===== config.mk =====
export PLATFORM = ihp-sg13g2
export DESIGN_NAME = trace_gen_flat
export DESIGN_NICKNAME = d
export VERILOG_FILES = /design/src/rtl/trace_pkg.sv /design/src/rtl/trace_gen_if.sv /design/src/rtl/trace_fifo.sv /design/src/rtl/trace_gen.sv /design/src/flat_wrapper.sv
export SDC_FILE = /design/constraint.sdc
export NUM_CORES = 1
export LEC_CHECK = 0
export BUFFER_PORTS_ARGS = -buffer_cell sg13g2_buf_2
export CORE_MARGIN = 35
export CORE_UTILIZATION = 55
export CTS_CLUSTER_DIAMETER = 50
export CTS_CLUSTER_SIZE = 5
export DETAILED_ROUTE_END_ITERATION = 16
export PLACE_DENSITY_LB_ADDON = 0.3
export SYNTH_ARGS = -nofsm -noshare
export SYNTH_HDL_FRONTEND = slang
export SYNTH_SLANG_ARGS = --single-unit

===== constraint.sdc =====
create_clock -name clk -period 15 [get_ports clk]
set_clock_uncertainty 0.15 [all_clocks]
set_input_delay 0.75 -clock clk [delete_from_list [all_inputs] [get_ports clk]]
set_output_delay 0.75 -clock clk [all_outputs]
set_load 0.05 [all_outputs]

===== src/rtl/trace_pkg.sv =====
// Shared types and constants for the retire trace producer.
// TRACE_CYCLE_EN adds a 32-bit cycle stamp member to trace_rec_t.
package trace_pkg;
    localparam int XLEN      = 32;
    localparam int REG_IDX_W = 5;

    typedef struct packed {
`ifdef TRACE_CYCLE_EN
        logic [31:0]          cycle;
`endif
        logic [XLEN-1:0]      pc;
        logic [31:0]          inst;
        logic                 rdv;
        logic [REG_IDX_W-1:0] rd;
        logic [XLEN-1:0]      rd_data;
        logic                 pcv;
        logic [XLEN-1:0]      pc_x;
    } trace_rec_t;
endpackage


===== src/rtl/trace_gen_if.sv =====
// Valid/ready retire record stream between trace_gen and the trace sink.
interface trace_gen_if;
    import trace_pkg::*;

    logic       rec_valid;
    logic       rec_ready;
    trace_rec_t rec;

    modport master (output rec_valid, output rec, input rec_ready);
    modport slave  (input rec_valid, input rec, output rec_ready);
endinterface


===== src/rtl/trace_fifo.sv =====
// DEPTH-entry FIFO of trace records; head is read straight from storage
// registers, so a write into an empty FIFO becomes visible one cycle later.
module trace_fifo
    import trace_pkg::*;
#(
    parameter int DEPTH = 4
) (
    input  logic                   clk,
    input  logic                   reset,
    input  logic                   push,
    input  logic                   pop,
    input  trace_rec_t             din,
    output trace_rec_t             dout,
    output logic                   full,
    output logic                   empty,
    output logic [$clog2(DEPTH):0] count
);
    localparam int AW = $clog2(DEPTH);
    localparam logic [AW:0] FULL_CNT = (AW+1)'(DEPTH);

    trace_rec_t    mem [DEPTH];
    logic [AW-1:0] wptr;
    logic [AW-1:0] rptr;
    logic          do_push;
    logic          do_pop;

    assign full  = (count == FULL_CNT);
    assign empty = (count == '0);
    assign dout  = mem[rptr];

    // A pop frees the slot in the same cycle, so push-while-full is legal with a pop.
    assign do_pop  = pop && !empty;
    assign do_push = push && (!full || do_pop);

    always_ff @(posedge clk or posedge reset) begin
        if (reset) begin
            for (int unsigned i = 0; i < DEPTH; i++) begin
                mem[i] <= '0;
            end
            wptr  <= '0;
            rptr  <= '0;
            count <= '0;
        end else begin
            if (do_push) begin
                mem[wptr] <= din;
                wptr      <= wptr + AW'(1);
            end
            if (do_pop) begin
                rptr <= rptr + AW'(1);
            end
            case ({do_push, do_pop})
                2'b10:   count <= count + (AW+1)'(1);
                2'b01:   count <= count - (AW+1)'(1);
                default: count <= count;
            endcase
        end
    end
endmodule


===== src/rtl/trace_gen.sv =====
// Retire trace producer: stages issued instructions, merges next-cycle execution
// results and queues one record per instruction. TRACE_CYCLE_EN adds a cycle stamp.
module trace_gen
    import trace_pkg::*;
#(
    parameter int DEPTH = 4,
    parameter int XLEN  = trace_pkg::XLEN
) (
    input  logic                 clk,
    input  logic                 reset,
    input  logic                 inst_v_i,
    input  logic [XLEN-1:0]      pc_i,
    input  logic [31:0]          inst_i,
    input  logic                 rd_v,
    input  logic [REG_IDX_W-1:0] rd_x,
    input  logic [XLEN-1:0]      rd_data,
    input  logic                 pcv,
    input  logic [XLEN-1:0]      pc_x,
    output logic                 stall_o,
    trace_gen_if.master          rec_if,
    output logic [31:0]          retired,
    output logic                 overflow
);
    logic                   stg_v;
    logic [XLEN-1:0]        stg_pc;
    logic [31:0]            stg_inst;
    trace_rec_t             rec_new;
    trace_rec_t             head;
    logic                   full;
    logic                   empty;
    logic                   pop;
    logic [$clog2(DEPTH):0] count;

    always_ff @(posedge clk or posedge reset) begin
        if (reset) begin
            stg_v    <= 1'b0;
            stg_pc   <= '0;
            stg_inst <= '0;
        end else begin
            stg_v <= inst_v_i;
            if (inst_v_i) begin
                stg_pc   <= pc_i;
                stg_inst <= inst_i;
            end
        end
    end

`ifdef TRACE_CYCLE_EN
    logic [31:0] cycle_cnt;

    always_ff @(posedge clk or posedge reset) begin
        if (reset) begin
            cycle_cnt <= '0;
        end else begin
            cycle_cnt <= cycle_cnt + 32'd1;
        end
    end
`endif

    always_comb begin
        rec_new         = '0;
        rec_new.pc      = stg_pc;
        rec_new.inst    = stg_inst;
        rec_new.rdv     = rd_v;
        rec_new.rd      = rd_v ? rd_x : '0;
        rec_new.rd_data = rd_v ? rd_data : '0;
        rec_new.pcv     = pcv;
        rec_new.pc_x    = pcv ? pc_x : '0;
`ifdef TRACE_CYCLE_EN
        rec_new.cycle   = cycle_cnt;
`endif
    end

    assign pop = rec_if.rec_valid && rec_if.rec_ready;

    trace_fifo #(.DEPTH(DEPTH)) u_fifo (
        .clk   (clk),
        .reset (reset),
        .push  (stg_v),
        .pop   (pop),
        .din   (rec_new),
        .dout  (head),
        .full  (full),
        .empty (empty),
        .count (count)
    );

    assign rec_if.rec_valid = !empty;
    assign rec_if.rec       = head;

    // Threshold leaves room for one more staged instruction behind a full FIFO.
    assign stall_o = (int'(count) + int'(stg_v)) >= (DEPTH - 1);

    always_ff @(posedge clk or posedge reset) begin
        if (reset) begin
            retired  <= '0;
            overflow <= 1'b0;
        end else if (stg_v) begin
            retired <= retired + 32'd1;
            if (full && !pop) begin
                overflow <= 1'b1;
            end
        end
    end
endmodule

===== src/flat_wrapper.sv =====
// flat-port wrapper written by rule: the top's interface ports become plain ports
module trace_gen_flat import trace_pkg::*;
#(
    parameter int DEPTH = 4,
    parameter int XLEN  = trace_pkg::XLEN
)
  (clk, reset, inst_v_i, pc_i, inst_i, rd_v, rd_x, rd_data, pcv, pc_x, stall_o, retired, overflow, rec_if_rec_valid, rec_if_rec, rec_if_rec_ready);
  trace_gen_if rec_if_i ();
  input  logic clk;
  input  logic reset;
  input  logic inst_v_i;
  input  logic [XLEN-1:0] pc_i;
  input  logic [31:0] inst_i;
  input  logic rd_v;
  input  logic [REG_IDX_W-1:0] rd_x;
  input  logic [XLEN-1:0] rd_data;
  input  logic pcv;
  input  logic [XLEN-1:0] pc_x;
  output logic stall_o;
  output logic [31:0] retired;
  output logic overflow;
  output wire logic [$bits(rec_if_i.rec_valid)-1:0] rec_if_rec_valid;
  output wire logic [$bits(rec_if_i.rec)-1:0] rec_if_rec;
  input wire logic [$bits(rec_if_i.rec_ready)-1:0] rec_if_rec_ready;
  assign rec_if_rec_valid = rec_if_i.rec_valid;
  assign rec_if_rec = rec_if_i.rec;
  assign rec_if_i.rec_ready = rec_if_rec_ready;
  trace_gen #(.DEPTH(DEPTH), .XLEN(XLEN)) u_core (.clk(clk), .reset(reset), .inst_v_i(inst_v_i), .pc_i(pc_i), .inst_i(inst_i), .rd_v(rd_v), .rd_x(rd_x), .rd_data(rd_data), .pcv(pcv), .pc_x(pc_x), .stall_o(stall_o), .rec_if(rec_if_i), .retired(retired), .overflow(overflow));
endmodule

# Yosys cells after proc, flatten, opt, wreduce, memory -nomap -nowiden
# Cells that the tools add are included.
dict set report word_totals {
  ramBits 0
  n_memories 0
  register_bits 645
  wordCells 73
  rom_bits 0
  latchBits 0
  output_inout_bits 170
}
dict set report classes {
  mux 10
  n_eq_ne 3
  n_shift 0
  n_addsub 6
  div 0
  order_cmp 4
  mul 0
  n_reduce_logical 12
  bitwise 2
}
# cell n
set op_table {}
lappend op_table {{540-bit bitwise mux} 1}
lappend op_table {{135-bit 2-to-1 mux} 3}
lappend op_table {{135-bit binary-select mux with 2-bit select} 1}
lappend op_table {{135-bit demux with 2-bit select} 1}
lappend op_table {{32-bit 2-to-1 mux} 2}
lappend op_table {{32-bit by 1-bit adder with 32-bit output (second input constant)} 1}
lappend op_table {{32-bit by 3-bit greater-or-equal comparator with 1-bit output (second input constant)} 1}
lappend op_table {{3-bit greater-or-equal comparator (second input constant)} 2}
lappend op_table {{2-bit NOT with 3-bit output} 2}
lappend op_table {{3-bit one-hot mux with 2 select lines} 1}
lappend op_table {{1-bit logical AND} 5}
lappend op_table {{5-bit 2-to-1 mux} 1}
lappend op_table {{2-bit by 1-bit adder with 2-bit output (second input constant)} 2}
lappend op_table {{3-bit by 1-bit adder with 4-bit output} 1}
lappend op_table {{3-bit by 1-bit adder with 3-bit output (second input constant)} 1}
lappend op_table {{3-bit equality test (second input constant)} 1}
lappend op_table {{1-bit zero test} 3}
lappend op_table {{3-bit zero test} 1}
lappend op_table {{3-bit by 1-bit less-than comparator with 1-bit output (second input constant)} 1}
lappend op_table {{3-bit by 1-bit subtractor with 3-bit output (second input constant)} 1}
lappend op_table {{2-bit by 1-bit equality test with 1-bit output (second input constant)} 1}
lappend op_table {{2-bit equality test (second input constant)} 1}
lappend op_table {{2-bit AND reduction} 1}
lappend op_table {{2-bit nonzero test} 1}
lappend op_table {{1-bit logical OR} 1}

# Longest topological paths before layout
# Gate-level depths: netlist of the first run.
dict set report depth {
  depth_word 8
  ltp_mapped 8
}

# By module
# A second synthesis of the first run with hierarchy kept.
dict set report unflattened {
  hier_cells 1712
  hier_area_um2 52907.9
}
# module instances area_per_inst_um2 cells_each
set modules_own_cells {}
lappend modules_own_cells {trace_fifo 1 45144.0 1367}
lappend modules_own_cells {trace_gen 1 7763.8 345}

# Worst setup path after synthesis of the first run
# Ideal clock, no wire load.
dict set report synth_path {
  kind {register -> output}
  startpoint {register u_core.u_fifo.rptr[0]}
  endpoint {output rec_if_rec[105]}
  stages_incl_launch_ff 5
  path_slack_ps 13030
  t_required_ps 14100
  t_arrival_ps 1070
  cell_sequence {dfrbpq_1 buf_1 buf_2 buf_2 mux4_1}
}
dict set report synth_between {
  elab_chain_len 4
}
# item line
set synth_rtl {}
lappend synth_rtl {{start, declared} trace_fifo.sv:23} ;# logic [AW-1:0] rptr;
lappend synth_rtl {{start signal, assigned} trace_fifo.sv:49} ;# rptr <= rptr + AW'(1);
lappend synth_rtl {{2-bit NOT with 3-bit output (not written as such)} trace_fifo.sv:29} ;# assign dout = mem[rptr];
lappend synth_rtl {{135-bit binary-select mux with 2-bit select} trace_fifo.sv:29}
lappend synth_rtl {{135-bit 2-to-1 mux (not written as such) (2 in a row)} trace_fifo.sv:29}
lappend synth_rtl {{end, declared} flat_wrapper.sv:23} ;# output wire logic [$bits(rec_if_i.rec)-1:0] rec_if_rec;
# Every way passes these cells. The select of a mux whose other input is x is not followed.

# Worst setup path in the final report of the first run
dict set report layout_path {
  startpoint {register u_core.u_fifo.rptr[0]}
  endpoint {output rec_if_rec[110]}
}
# The elaborated chain is that of the path after synthesis.

==> flow_metrics.tcl, run 1 <==
set metrics [dict create \
    relSlewSlack_pct 82.25 \
    finalCriticalPeriod_ps 4074 \
    dieWidth_um 379.5 \
    gp_congestion 0.5443 \
    fp-row-count 81 \
    tns_ps 0 \
    via_per_inst 6.940 \
    hold_slack_ps 136.2 \
    final_cell_mix "dfrbpq_1, mux2_1, buf_2" \
    hold_path.class "register to register" \
    first_global_vias 18530 \
    p_leak_uw 2.622 \
    clock_path_buffers 4 \
    finalMaxSlewViolations 0 \
    crit_end "rec_if_rec[110]" \
    tritoncts "done" \
    stdcell_count 2347 \
    wl_metal4_um 808 \
    cp-end-kind "primary output" \
    r2r_slack_ps 12260 \
    initial_core_util_pct 55.66 \
    synthCells 1840 \
    metal3_length_um 45300 \
    hold_violations 0 \
    criticalPathCategory "register to primary output" \
    seq_area_frac_synth_pct 59.98 \
    area_growth_pct 19.55 \
    hpwl_um 72930 \
    grtUsageTotal_pct 8.820 \
    core_area_um2 94650 \
    io_pins 309 \
    n_tap_cell 0 \
    antenna_cells 0 \
    antenna_found_initial 0 \
    final_common_cell "dfrbpq_1" \
    finish.utilization_pct 66.54 \
    cts_buffers 182 \
    drv_fanout 1 \
    drc 0 \
    power_density_nw_per_um2 135.1 \
    rr_worst_depth 9 \
    synth_warnings 1 \
    firstDrtPassIters 4 \
    hold_buffers 0 \
    violations "max-fanout violations" \
    setup_violations 0 \
    startpoint_type "register" \
    io_buffer_count 308 \
    insertion_delay_ps 400 \
    critical_path_arrival_ps 3170 \
    clock-sinks 645 \
    cts_setup_buffers 0 \
    dp.cells 2147 \
    grt_pass1_wl_um 147900 \
    cts_root_buf "buf_16" \
    max_cap_violations 0 \
    timing.rr.end "u_core.u_fifo.mem[51]$_DFFE_PP0P_" \
    rr_startpoint "u_core.stg_v$_DFF_PP0_" \
    fp.dieH_um 379.5 \
    drive_above_1_share_pct 21.47 \
    synthesis.area_um2 52680 \
    grt_overflow 0 \
    detail-route-antenna-nets 0 \
    critPathMaxFanout 8 \
    synth_area_per_cell_um2 28.63 \
    grt_max_degree 17 \
    wl_um 99400 \
    wl_per_cell_um 42.35 \
    synth-seq-cells 645 \
    worstMarginPinSlew_ps 445.1 \
    vias 16290 \
    period_share_pct 27.16 \
    ctsResizeCount 0 \
    synthesis.nets 1979 \
    ys_types 26 \
    cts_max_level 5 \
    crit_required_ps 14100 \
    max_freq_ghz 0.2455 \
    power.total_uw 8508 \
    dieArea_um2 144000 \
    finalNetCount 2470 \
    vdd.ir_drop.worst_uv 2469 \
    status "finished with violations" \
    metal2_length_um 53290 \
    critPathLaunch "u_core.u_fifo.rptr[0]$_DFFE_PP0P_" \
    initialDrtViolationCount 576 \
    clk_pin_slew_worst_paths_ps 20 \
    grt_setup_unrepaired "false" \
]
==> state kept, by name, indices dropped and copies added, names as in the netlist <==
signal	cells
u_core.u_fifo.wptr	2
u_core.stg_v	1
u_core.u_fifo.count	3
u_core.overflow	1
u_core.u_fifo.mem	540
u_core.retired	32
u_core.stg_pc	32
u_core.stg_inst	32
u_core.u_fifo.rptr	2
==> routing by layer <==
metal / vias to the layer above / share of wire, % / track usage (%)
Metal1: 8253 / - / -
Metal2: 7910 / 54 / 21.25
Metal3: 125 / 46 / 14.60
Metal4: 0 / 0.81 / 0.04061
Metal5: - / 0 / 0
==> kinds of logic (layout without fill, tap and decap cells) <==
logic type / after synthesis / after routing / synth area share, %
AOI/OAI and AO/OA: 10 / 10 / 0.1826
DFF: 645 / 645 / 59.98
muxes: 739 / 739 / 30.57
xor gates and xnor gates: 36 / 36 / 0.9920
buffers and inverters: 265 / 772 / 5.690
and+or+nand+nor: 145 / 145 / 2.583
==> worst max-delay path: stages, from the launching register on <==
cell and delay, ps:
dfrbpq_1 350, buf_1 350, buf_1 370, buf_1 410
buf_1 400, buf_1 400, mux4_1 330, buf_2 150
==> synth_stat cells (all sizes together) <==
cell	count	area, µm²
a21oi	6	59.88
and2	74	671.3
and3	2	25.40
and4	3	43.55
buf	261	2976
dfrbpq	645	31600
inv	4	21.77
mux2	604	10960
mux4	135	5144
nand2	15	108.9
nand2b	5	45.36
nand3	17	154.2
nand3b	4	50.80
nand4	11	119.8
nor2	7	50.80
nor2b	2	18.14
nor3	4	50.80
nor4	1	21.77
o21ai	4	36.29
xnor2	29	420.9
xor2	7	101.6
==> through the flow <==
| step | setup slack (ps) | instance area [µm²] |
|---|---|---|
| after floorplan | 3075 | 52680 |
| after global placement | 11370 | 54380 |
| after detailed placement | 11320 | 54380 |
| after CTS | 10840 | 62980 |
| after global routing | 10660 | 62980 |
| final | 10930 | 62980 |
==> cell type report <==
type | count | area (µm²)
Inverter | 4 | 21.77
Clock buffer | 189 | 8529
Timing Repair Buffer | 568 | 4681
Clock inverter | 11 | 65.32
Fill cell | 3781 | 31670
Sequential cell | 645 | 31600
Multi-Input combinational cell | 930 | 18080
==> worst min-delay path by stage <==
stage | from | end | slack, ps | cells past startpoint
6_report | u_core.retired[31]$_DFFE_PP0P_ | u_core.retired[31]$_DFFE_PP0P_ | 140 | 1
5_1_grt | u_core.retired[31]$_DFFE_PP0P_ | u_core.retired[31]$_DFFE_PP0P_ | 150 | 1
4_1_cts | u_core.retired[31]$_DFFE_PP0P_ | u_core.retired[31]$_DFFE_PP0P_ | 140 | 1
3_5_place_dp | u_core.retired[31]$_DFFE_PP0P_ | u_core.retired[31]$_DFFE_PP0P_ | 130 | 1
3_3_place_gp | u_core.retired[31]$_DFFE_PP0P_ | u_core.retired[31]$_DFFE_PP0P_ | 120 | 1
2_1_floorplan | u_core.u_fifo.mem[270]$_DFFE_PP0P_ | u_core.u_fifo.mem[270]$_DFFE_PP0P_ | 150 | 1
==> power by group <==
group | switching, µW | internal, µW
clock network | 667 | 1820
registers | 290 | 3360
logic | 1230 | 1140
Power figures use the tool's default switching activity.
==> run 2: changes to the inputs <==
CORE_UTILIZATION = 53   (was 55)
clock period = 3.7 ns   (was 15 ns; I/O delays follow)
==> run 2 against run 1 <==
Compared with the run above:
- the flow still finishes with violations (max-fanout violations)
- sequential power increased to 4.0 times the previous value
- first-iteration DRC count is 8.9% higher
- global-route usage about the same
- count of clock-buffer cells in the layout is 10 higher
- design area rose by 4.4%
- flip-flop and latch count is the same
- worst hold slack got worse by 1.1 ps
- largest cell class unchanged
- sequential share of layout area down 2.1 points
- final cell count is 6.8% higher
- core utilization rose by 0.80 points
- non-clock buffer count grew 148
- highest routed layer unchanged
==> flow_metrics.tcl, run 2 (synthesized netlist as in run 1, its figures left out) <==
set metrics [dict create \
    status "finished with violations" \
    violations "max-fanout violations" \
    p_int_uw 26020 \
    grt_pass1_wl_um 151900 \
    drv_fanout 1 \
    metal2_usage_pct 21.11 \
    grt.busiest_layer "Metal2" \
    max_cap_violations 0 \
    detail-route-antenna-nets 0 \
    antenna_cells 0 \
    clk_pin_slew_worst_paths_ps 20 \
    final_area_um2 65720 \
    n_tap_cell 0 \
    cts_setup_buffers 0 \
    worstMarginPinSlew_ps 492.9 \
    grt_setup_unrepaired "false" \
    finalMaxSlewViolations 0 \
    grt_max_degree 17 \
    firstDrtPassIters 5 \
    hp-start "u_core.retired[31]$_DFFE_PP0P_" \
    initialDrtViolationCount 627 \
    final_cell_mix "dfrbpq_1, mux2_1, buf_2" \
    use_metal4_pct 0.04745 \
    ctsResizeCount 0 \
    crit_end "rec_if_rec[134]" \
    fp-row-count 82 \
    grtUsageTotal_pct 8.775 \
    drc 0 \
    p_leak_uw 2.701 \
    cp-end-kind "primary output" \
    metal2_length_um 54800 \
    rr_startpoint "u_core.stg_v$_DFF_PP0_" \
    setup_violations 0 \
    crit_required_ps 3370 \
    tns_ps 0 \
    largest_reg_flops 540 \
    max_freq_ghz 0.4150 \
    stdcell_count 2506 \
    largest_register "u_core.u_fifo.mem" \
    dieArea_um2 148400 \
    core_area_um2 97600 \
    cts_buffers 185 \
    hold_path.class "register to register" \
    relSlewSlack_pct 80.34 \
    grt_overflow 0 \
    first_global_vias 19110 \
    combPwrFrac_pct 27.9 \
    drive_above_1_share_pct 20.91 \
    dp.cells 2154 \
    cts_root_buf "buf_16" \
    cts_max_level 5 \
    io_pins 309 \
    critPathMaxFanout 8 \
    antenna_found_initial 0 \
    clockPowerShare_pct 30.0 \
    n_fill_cell 3796 \
    finalCriticalPeriod_ps 2410 \
    power.total_uw 34980 \
    criticalPathCategory "register to primary output" \
    power_density_nw_per_um2 532.2 \
    switching_power_uw 8957 \
    r2r_slack_ps 1540 \
    critPathLaunch "u_core.u_fifo.rptr[1]$_DFFE_PP0P_" \
    vias 16840 \
    tritoncts "done" \
    io_buffer_count 308 \
    initial_core_util_pct 53.97 \
    wl_metal4_um 1053 \
    hpwl_um 73840 \
    clock_path_buffers 4 \
    startpoint_type "register" \
    timing.rr.end "u_core.u_fifo.mem[241]$_DFFE_PP0P_" \
    power_frac_seq_pct 42.2 \
    finalNetCount 2621 \
    wl_per_cell_um 40.81 \
    hold_violations 0 \
    fp.dieH_um 385.3 \
    finish.utilization_pct 67.34 \
    gp_congestion 0.5379 \
    placed_cell_area_um2 54450 \
    via_per_inst 6.721 \
    metal3_length_um 46430 \
    metal3_usage_pct 14.54 \
    rr_worst_depth 7 \
    vdd.ir_drop.worst_uv 8431 \
    dieWidth_um 385.3 \
    insertion_delay_ps 410 \
    final_common_cell "dfrbpq_1" \
    p_sw_share_pct 25.61 \
    wl_um 102300 \
    area_growth_pct 24.77 \
    critical_path_arrival_ps 2070 \
    clock-sinks 645 \
    period_share_pct 65.13 \
]
## run 2: cell types whose count changed in the layout (fill, tap and decap cells not counted), sizes merged
cell and delta:
dlygate4sd3 +141, buf +17, inv +1
## run 2: worst min path at each step
stage	to	slack, ps	cells past startpoint
6_report	u_core.retired[31]$_DFFE_PP0P_	140	1
5_1_grt	u_core.stg_pc[19]$_DFFE_PP0P_	50	3
4_1_cts	u_core.stg_pc[19]$_DFFE_PP0P_	90	3
3_5_place_dp	u_core.retired[20]$_DFFE_PP0P_	130	1
3_3_place_gp	u_core.retired[31]$_DFFE_PP0P_	120	1
2_1_floorplan	u_core.stg_v$_DFF_PP0_	70	0
## run 2: power groups by stage
| stage | Sequential [µW] | Combinational (µW) | Clock [µW] |
|---|---|---|---|
| floorplan | 14500 | 7670 | 0 |
| detailed placement | 14800 | 9730 | 0 |
| CTS | 14800 | 9910 | 10500 |
| finish | 14700 | 9750 | 10500 |
| global placement | 14700 | 9680 | 0 |
| global route | 15000 | 10300 | 10800 |
## run 2: timing repair
action	CTS	global route
hold endpoints to repair	347	0
setup endpoints to repair	0	0
hold buffers	141	0
## run 2: critical path: stages (launching register included)
cell	delay, ps
dfrbpq_1	350
buf_1	320
buf_1	280
buf_1	310
mux4_1	230
buf_2	170
## run 2: metrics by stage
stage | setup WS, ps | hold slack (ps)
6_report | 1290 | 135.1
2_1_floorplan | 404.2 | 67.23
4_1_cts | 1232 | 86.97
3_3_place_gp | 1639 | 123.7
3_5_place_dp | 1538 | 133.1
5_1_grt | 1024 | 53.55
## run 2: layout make-up
type / count / area [µm²] / share of cell area (%)
Sequential cell: 645 / 31600 / 48.08
Multi-Input combinational cell: 930 / 18080 / 27.51
Clock buffer: 199 / 8896 / 13.54
Timing Repair Buffer: 716 / 7047 / 10.72
Clock inverter: 12 / 74.39 / 0.1132
Inverter: 4 / 27.22 / 0.04141
## run 2: layer usage
metal,part of all wire [%],vias to the layer above
Metal1,-,8554
Metal5,0,-
Metal4,1.0,0
Metal3,45,128
Metal2,54,8161
==> run 3: changes to the inputs <==
ABC_AREA = 1   (was unset)
clock period = 2 ns   (was 3.7 ns; I/O delays follow)
==> run 3 against run 2 <==
Compared with the run above:
- the flow still finishes with violations (max-fanout violations)
- non-clock buffer count up 287
- via count up 51%
- core utilization up 2.7 points
- synthesized area down 0.54%
- combinational power up 70%
- first-iteration DRC count up 110%
- global-route usage up 1.4 points
- clock power up 83%
- largest cell class unchanged
==> flow_metrics.tcl, run 3 <==
set metrics [dict create \
    dieWidth_um 384.4 \
    io_pins 309 \
    startpoint_type "register" \
    yosys.area_share.simple_pct 14.24 \
    synth-compound-area-share_pct 18.15 \
    cts_root_buf "buf_16" \
    violations "max-fanout violations" \
    power.total_uw 61900 \
    vdd.ir_drop.worst_uv 23330 \
    grt_pass1_wl_um 182200 \
    crit_required_ps 1750 \
    synthesis.area_um2 52390 \
    ys_types 26 \
    firstDrtPassIters 5 \
    yosys.area.top_type "dfrbpq_1" \
    cts_setup_buffers 0 \
    cpMostUsedCell "buf_2" \
    vias 25390 \
    placed_cell_area_um2 56370 \
    wl_per_cell_um 29.95 \
    max_cap_violations 0 \
    synth_area_per_cell_um2 17.22 \
    synthCells 3043 \
    wl_um 119900 \
    fp-row-count 82 \
    cts_buffers 184 \
    initial_core_util_pct 53.84 \
    crit_family "buffers and inverters" \
    hpwl_um 87050 \
    area_growth_pct 30.16 \
    finish.utilization_pct 70.08 \
    hold_path.class "input port to register" \
    critPathMaxFanout 8 \
    max_freq_ghz 0.5387 \
    clock_path_buffers 4 \
    cp-end-kind "primary output" \
    synthesis.nets 3182 \
    insertion_delay_ps 400 \
    via_per_inst 6.341 \
    n_tap_cell 0 \
    core_area_um2 97300 \
    synth_xor_area_share_pct 0.8590 \
    period_share_pct 92.81 \
    detail-route-antenna-nets 0 \
    synth_area_leaders "dfrbpq_1, nand2_1, o21ai_1" \
    synth-seq-cells 645 \
    hold_violations 0 \
    stdcell_count 4004 \
    setup_violations 0 \
    status "finished with violations" \
    critical_path_arrival_ps 1610 \
    final_area_um2 68190 \
    slowest_delay_ps 240 \
    slowest_stage "dfrbpq_1" \
    final_cell_mix "nand2_1, dfrbpq_1, o21ai_1" \
    io_buffer_count 308 \
    clk_pin_slew_worst_paths_ps 20 \
    grt_overflow 0 \
    power_density_nw_per_um2 907.7 \
    post-synth-top-count-cell "nand2_1" \
    largest_register "u_core.u_fifo.mem" \
    antenna_cells 0 \
    dp.cells 3625 \
    worst-path-buf-inv 6 \
    synthFlopType "dfrbpq_1" \
    muxShareOfSynthArea_pct 0 \
    p_leak_uw 2.466 \
    drc 0 \
    grtUsageTotal_pct 10.21 \
    dieArea_um2 147800 \
    yosys-top-cells-count "nand2_1, dfrbpq_1, o21ai_1, a21oi_1, a22oi_1" \
    synth_comb_area_leader "compound AO/OA/AOI/OAI gates" \
    worstMarginPinSlew_ps 267.1 \
    initialDrtViolationCount 1324 \
    synth_top_area_share_pct 60.32 \
    criticalPathCategory "register to primary output" \
    drv_fanout 1 \
    synth_warnings 1 \
    finalMaxSlewViolations 0 \
    largest_reg_flops 540 \
    hold_slack_ps 90.99 \
    cts_max_level 5 \
    first_global_vias 25530 \
    critical_path.cell_chain "buf_8 -> buf_1 -> buf_2 -> buf_2 -> buf_2 -> a21oi_1 -> a22oi_1 -> buf_2" \
    tritoncts "done" \
    final_common_cell "nand2_1" \
    seq_area_frac_synth_pct 60.32 \
    relSlewSlack_pct 89.35 \
    finalCriticalPeriod_ps 1856 \
    gp_congestion 0.5317 \
    fp.dieH_um 384.4 \
    antenna_found_initial 0 \
    drive_above_1_share_pct 15.26 \
    grt_max_degree 17 \
    finalNetCount 4122 \
    clock-sinks 645 \
]
-- run 3: cell count changes in the layout (fill, tap and decap cells not counted), moves of 54 or more --
cell,delta
nand2_1,+949
mux2_1,-604
o21ai_1,+602
a21oi_1,+273
buf_1,+172
a22oi_1,+136
mux4_1,-135
inv_1,+79
and2_1,-70
buf_2,+54
-- run 3: layer usage --
| layer | up-vias | wire length (µm) | track usage (%) | share of wire, % |
|---|---|---|---|---|
| Metal5 | - | 23 | 0 | 0.019 |
| Metal1 | 12690 | - | - | - |
| Metal4 | 3 | 4199 | 0.2156 | 3.5 |
| Metal3 | 655 | 50610 | 15.47 | 42 |
| Metal2 | 12050 | 65090 | 26.17 | 54 |
-- run 3: worst reg2reg max path: cells and delay by family, from the launching register on --
family / cells / stage delay, ps
AO/OA/AOI/OAI: 1 / 60
buffers and inverters: 4 / 680
flip-flops: 1 / 200
AND/OR/NAND/NOR: 5 / 540
-- run 3: kinds of logic (layout without fill, tap and decap cells) --
logic type / count (synthesis) / in the layout
xor+xnor: 31 / 31
simple gates: 1013 / 1013
compound gates: 1021 / 1021
flops: 645 / 645
buf+inv: 333 / 1294
-- run 3: timing repair --
action                                  CTS  global route
endpoints found under the hold margin   355             0
hold buffers                            172             0
resized for setup                         8            50
gates cloned                              0             0
pin swaps                                 0             2
endpoints found under the setup margin   81            98
-- run 3: final cells by class --
cell class,instances,area (µm²)
Multi-Input combinational cell,2065,17420
Clock buffer,196,8782
Timing Repair Buffer,1003,9845
Clock inverter,11,67.13
Sequential cell,645,31600
Inverter,84,475.4
Fill cell,4090,29110
-- run 3: final timing paths --
kind / start / end / slack, ps / cells after the start
max: u_core.u_fifo.rptr[0]$_DFFE_PP0P_ / rec_if_rec[80] / 140 / 8
max in group asynchronous: reset / u_core.u_fifo.mem[420]$_DFFE_PP0P_ / 780 / 6
min in group asynchronous: reset / u_core.u_fifo.mem[512]$_DFFE_PP0P_ / 280 / 4
min: inst_i[16] / u_core.stg_inst[16]$_DFFE_PP0P_ / 90 / 4
min reg2reg: u_core.u_fifo.mem[539]$_DFFE_PP0P_ / u_core.u_fifo.mem[539]$_DFFE_PP0P_ / 130 / 2
max reg2reg: u_core.u_fifo.count[1]$_DFFE_PP0P_ / u_core.u_fifo.mem[228]$_DFFE_PP0P_ / 220 / 10
-- run 3: per-stage QoR --
| step | setup slack [ps] | setup TNS (ps) |
|---|---|---|
| after floorplan | 137.7 | 0 |
| after global placement | 327.3 | 0 |
| after detailed placement | 153.1 | 0 |
| after CTS | -39.12 | -453.0 |
| after global routing | -3.691 | -3.691 |
| final | 143.7 | 0 |
-- run 3: power breakdown --
| part | switching (µW) | internal, µW |
|---|---|---|
| logic | 11500 | 5080 |
| registers | 1740 | 24300 |
| clock network | 5150 | 14000 |
